File: config.mk
export PLATFORM = asap7
export DESIGN_NAME = nmix_engine
export DESIGN_NICKNAME = d
export VERILOG_FILES = /design/src/rtl/nmix_pkg.sv /design/src/rtl/nmix_slice.sv /design/src/rtl/nmix_engine.sv
export SDC_FILE = /design/constraint.sdc
export NUM_CORES = 1
export LEC_CHECK = 0
export BUFFER_PORTS_ARGS = -buffer_cell BUFx3_ASAP7_75t_R
export CAP_MARGIN = 0
export CELL_PAD_IN_SITES_DETAIL_PLACEMENT = 0
export CELL_PAD_IN_SITES_GLOBAL_PLACEMENT = 2
export CORE_MARGIN = 1.2
export CORE_UTILIZATION = 25
export CORNER = TC
export DETAILED_ROUTE_END_ITERATION = 8
export GPL_ROUTABILITY_DRIVEN = 0
export PLACE_DENSITY = 0.63
export SYNTH_ARGS = -nofsm -noshare
export SYNTH_HDL_FRONTEND = slang
export SYNTH_HIERARCHICAL = 1
export SYNTH_MINIMUM_KEEP_SIZE = 0
export SYNTH_SLANG_ARGS = --single-unit
File: constraint.sdc
# times in ps, capacitances in fF
create_clock -name clk -period 230 [get_ports clk]
set_input_delay 11.5 -clock clk [delete_from_list [all_inputs] [get_ports clk]]
set_output_delay 11.5 -clock clk [all_outputs]
set_load 2 [all_outputs]
File: src/rtl/nmix_pkg.sv
// Shared types for the nmix engine: FSM state encoding and mode constants.
package nmix_pkg;

   typedef enum logic [1:0] {
      IDLE = 2'd0,
      RUN  = 2'd1,
      DONE = 2'd2
   } nmix_state_t;

   localparam logic MODE_FWD = 1'b0;
   localparam logic MODE_INV = 1'b1;

endpackage

File: src/rtl/nmix_slice.sv
// Combinational BPC-bit mix chunk with running-parity carry, LSB first.
module nmix_slice
   import nmix_pkg::*;
#(
   parameter int unsigned BPC = 1
) (
   input  logic [BPC-1:0] xc,
   input  logic [BPC-1:0] rc,
   input  logic           cin,
   input  logic           mode,
   output logic [BPC-1:0] yc,
   output logic           cout
);

   logic par;
   logic yb;

   always_comb begin
      par = cin;
      yb  = 1'b0;
      yc  = '0;
      for (int i = 0; i < int'(BPC); i++) begin
         yb    = xc[i] ^ rc[i] ^ par;
         yc[i] = yb;
         // parity follows the plaintext bit: x going forward, recovered y going inverse
         par   = par ^ (((mode == MODE_INV) ? yb : xc[i]) & rc[i]);
      end
      cout = par;
   end

endmodule

File: src/rtl/nmix_engine.sv
// Multi-cycle bit-serial mix/unmix engine processing BPC bits per cycle.
// Inverse mode is compiled in only when NMIX_INV_EN is defined.
module nmix_engine
   import nmix_pkg::*;
#(
   parameter int unsigned WIDTH = 32,
   parameter int unsigned BPC   = 1
) (
   input  logic             clk,
   input  logic             reset,
   input  logic             start,
   input  logic             mode,
   input  logic [WIDTH-1:0] x,
   input  logic [WIDTH-1:0] r,
   output logic [WIDTH-1:0] y,
   output logic             busy,
   output logic             done
);

   localparam int unsigned NCHUNK = WIDTH / BPC;
   localparam int unsigned CW     = (NCHUNK > 1) ? $clog2(NCHUNK) : 1;

   if (WIDTH < 2 || BPC == 0 || (WIDTH % BPC) != 0) begin : g_bad_cfg
      $error("nmix_engine: WIDTH must be >= 2 and divisible by BPC");
   end

   nmix_state_t      state, state_n;
   logic [CW-1:0]    cnt;
   logic [WIDTH-1:0] x_q, r_q;
   logic             mode_q;
   logic             c_q;
   logic             last;
   logic             accept;
   logic [BPC-1:0]   yc;
   logic             cout;

   assign last   = (cnt == CW'(NCHUNK - 1));
   assign accept = start && (state != RUN);

   nmix_slice #(.BPC(BPC)) u_slice (
      .xc   (x_q[BPC-1:0]),
      .rc   (r_q[BPC-1:0]),
      .cin  (c_q),
      .mode (mode_q),
      .yc   (yc),
      .cout (cout)
   );

   always_ff @(posedge clk) begin
      if (reset) state <= IDLE;
      else       state <= state_n;
   end

   always_comb begin
      state_n = state;
      case (state)
         IDLE:    if (start) state_n = RUN;
         RUN:     if (last)  state_n = DONE;
         DONE:    state_n = start ? RUN : IDLE;
         default: state_n = IDLE;
      endcase
   end

   // Operands shift down one chunk per cycle; results enter at the top and settle LSB-aligned.
   always_ff @(posedge clk) begin
      if (reset) begin
         y      <= '0;
         busy   <= 1'b0;
         done   <= 1'b0;
         x_q    <= '0;
         r_q    <= '0;
         mode_q <= MODE_FWD;
         c_q    <= 1'b0;
         cnt    <= '0;
      end else begin
         busy <= (state_n == RUN);
         done <= (state_n == DONE);
         if (accept) begin
            x_q <= x;
            r_q <= r;
`ifdef NMIX_INV_EN
            mode_q <= mode;
`else
            // forward-only build: mode is tied off
            mode_q <= mode & MODE_FWD;
`endif
            c_q <= 1'b0;
            cnt <= '0;
         end else if (state == RUN) begin
            x_q <= x_q >> BPC;
            r_q <= r_q >> BPC;
            c_q <= cout;
            y   <= (y >> BPC) | (WIDTH'(yc) << (WIDTH - BPC));
            cnt <= last ? '0 : cnt + CW'(1);
         end
      end
   end

endmodule

==> results.py <==
metrics = {
    "timing": {
        "worst_slew_margin_rel_pct": 47.4,
        "whs_ps": 2.82,
        "fin_setup_tns_ps": 0,
        "finalWorstSetupSlack_ps": 8.60,
        "grt_setup_unrepaired": "yes",
        "final-setup-viol-count": 0,
        "hold_viol": 0,
        "clock-skew-final_ps": 5.97,
        "timing.final.max_slew_violations": 0,
        "fmaxAchievable_mhz": 4520,
        "timing.final.crit_share_pct": 96.3,
        "worstMarginPinSlew_ps": 168,
        "min_period_ps": 221,
    },
    "power": {
        "design_power_total_mw": 1.32,
        "pwr-share-clk_pct": 24.6,
        "net-switching-power_mw": 0.372,
        "sequential_share_of_power_pct": 48.3,
        "comb_power_share_pct": 27.1,
        "switching_share_pct": 28.2,
        "pwr_density_cell_nw_per_um2": 14300,
        "cell_internal_pwr_mw": 0.950,
        "power.static_leakage_nw": 74.3,
        "vdd.ir_drop.worst_uv": 3510,
    },
    "synth": {
        "ys_warn_count": 33,
        "ys_flop_type": "DFFHQNx1_ASAP7_75t_R",
        "synthesis.area_sq_um": 69.6,
        "synthTopCellsByArea": "DFFHQNx1_ASAP7_75t_R, OA211x2_ASAP7_75t_R, AOI211x1_ASAP7_75t_R, NAND2x1_ASAP7_75t_R, AO21x1_ASAP7_75t_R",
        "yosysMostFrequentCell": "DFFHQNx1_ASAP7_75t_R",
        "synthTopCellsByCount": "DFFHQNx1_ASAP7_75t_R, OA211x2_ASAP7_75t_R, NAND2x1_ASAP7_75t_R",
        "synth_top_cell_area_share_pct": 43.5,
        "synth.yosys.seq_area_share_pct": 43.5,
        "yosysTopAreaCell": "DFFHQNx1_ASAP7_75t_R",
        "postSynth.asyncResetShare_pct": 0,
        "synthDistinctLibCells": 27,
        "synth_cells": 475,
        "syn-mean-instance-area_sq_um": 0.147,
        "yosys_register_bits": 104,
    },
    "die": {
        "placement_rows": 61,
        "dieWidth_um": 19.1,
        "fp.dieArea_sq_um": 364,
        "core_sq_um": 274,
        "chipHeight_um": 19.1,
        "floorplan.initialDensity_pct": 25.4,
        "ios": 102,
    },
    "clocking": {
        "tritoncts_clock_tree": "done",
        "clk_transition_reported_paths_ps": 31,
        "clk_path_buf_depth": 2,
        "cts.sink_count": 104,
        "clk_latency_worst_skew_pair_ps": 68,
        "clock_tree.htree_level_count": 3,
        "clockRootBuffer": "BUFx4_ASAP7_75t_R",
        "numCtsBuffers": 9,
    },
    "grt": {
        "global_route_wire_length_before_repair_um": 2430,
        "grt.overflow.total": 0,
        "first_global_vias": 5169,
        "grt_util_all_layers_pct": 5.07,
        "grt_start_max_net_pins": 43,
    },
    "placement": {
        "io_buffer_count": 100,
        "post-place-ws_ps": 11.0,
        "dp.final_hpwl_um": 1020,
        "place_inst": 676,
    },
    "routing": {
        "avgRoutedWirePerCell_um": 1.85,
        "detailedRoute.firstIterationViolations": 107,
        "routed-via-count": 5221,
        "routedLengthm2_um": 629,
        "totalWireLength_um": 1510,
        "drtPass1Iterations": 3,
        "post_drt_via_cell_ratio": 6.41,
        "remaining_drc_errors": 0,
        "detail-route-antenna-nets": 0,
        "m3_length_um": 733,
        "wl_m4_um": 56,
    },
    "final_layout": {
        "final-instance-count-excl-fill": 814,
        "drive_gt1_share_pct": 53.5,
        "nFillCells": 1276,
        "n_antenna_cell": 0,
        "area_growth_syn_to_layout_pct": 32.4,
        "layout.nets": 755,
    },
    "critical_path": {
        "worstSetupPathType": "register to register",
        "start_kind": "register",
        "cp.required_ps": 280,
        "worstPathArrival_ps": 272,
        "worst_setup_path_end_kind": "register",
        "timing.critical_path.fanout_max": 30,
    },
    "run": {
        "max_cap_violations": 0,
    },
    "run_status": {
        "status": "finished, final reports clean",
    },
    "min_path": {
        "min_path_type": "input pin to register",
    },
}
==> metal layers <==
layer,share of wire (%),track usage (%)
M2,42,11.0
M3,49,10.2
M4,3.7,1.06
M5,5.8,2.49
M6,0,0
M7,0,0
==> state kept, by name, summed over array words and instances (netlist names) <==
signal	cells
cnt	5
r_q	32
state	2
c_q	1
y	32
x_q	32
==> worst paths after layout <==
path | from | slack [ps] | cells past startpoint | endpoint
setup / recovery | state[0]$_SDFF_PP0_ | 9 | 5 | r_q[21]$_SDFFE_PP0P_
hold / removal | x[29] | 3 | 5 | x_q[29]$_SDFFE_PP0P_
setup reg to reg | state[0]$_SDFF_PP0_ | 9 | 5 | r_q[21]$_SDFFE_PP0P_
hold reg to reg | r_q[30]$_SDFFE_PP0P_ | 52 | 1 | r_q[29]$_SDFFE_PP0P_
==> stage by stage <==
step	instance area (sq um)	utilization [%]
detailed placement	81.0	29.6
global route	92.2	33.7
finish	92.2	33.7
global placement	81.0	29.6
floorplan	69.7	-
CTS	91.7	33.5
==> logic make-up after synthesis <==
| kind of cell | synth area share (%) |
|---|---|
| AOI/OAI and AO/OA | 36.6 |
| buffers and inverters | 8.08 |
| other | 0.0628 |
| DFF | 43.5 |
| and+or+nand+nor | 10.8 |
| xor gates and xnor gates | 0.942 |
==> timing repair <==
item,4_1_cts,5_1_grt
setup endpoints to repair,1,6
hold buffers,119,3
setup buffers,0,1
endpoints found under the hold margin,71,3
resized for setup,2,4
==> critical path: stages, from the launching register on <==
cell	delay [ps]
DFFHQNx1_ASAP7_75t_R	68
INVx4_ASAP7_75t_R	20
NAND2x2_ASAP7_75t_R	21
BUFx6f_ASAP7_75t_R	32
OA211x2_ASAP7_75t_R	43
AOI211x1_ASAP7_75t_R	16
==> cell usage in the layout (no fill, tap or decap), drive strengths merged, types with 3 or more instances in the layout <==
cell type and n:
AND2 3, AND3 6, AO21 31, AOI211 62, BUF 260, DFFHQN 104, INV 42, NAND2 64
NOR2 3, OA211 96, OAI21 3, OR3 5, XNOR2 3
==> power groups by stage <==
stage	clock (mW)	sequential, mW	combinational, mW
CTS	0.332	0.639	0.357
global route	0.346	0.642	0.378
global placement	0	0.662	0.318
finish	0.325	0.639	0.358
floorplan	0	0.660	0.239
detailed placement	0	0.662	0.321
==> final cells by class <==
| type | count | area (sq um) | share of cell area [%] |
|---|---|---|---|
| multi-input combinational | 284 | 33.7 | 36.5 |
| sequential | 104 | 30.3 | 32.9 |
| timing repair buffer | 247 | 20.9 | 22.7 |
| tap | 122 | 3.56 | 3.86 |
| inverter | 39 | 1.76 | 1.91 |
| clock buffer | 13 | 1.66 | 1.80 |
| clock inverter | 3 | 0.248 | 0.269 |
| tie | 2 | 0.0875 | 0.0949 |
Power figures use the tool's default switching activity.
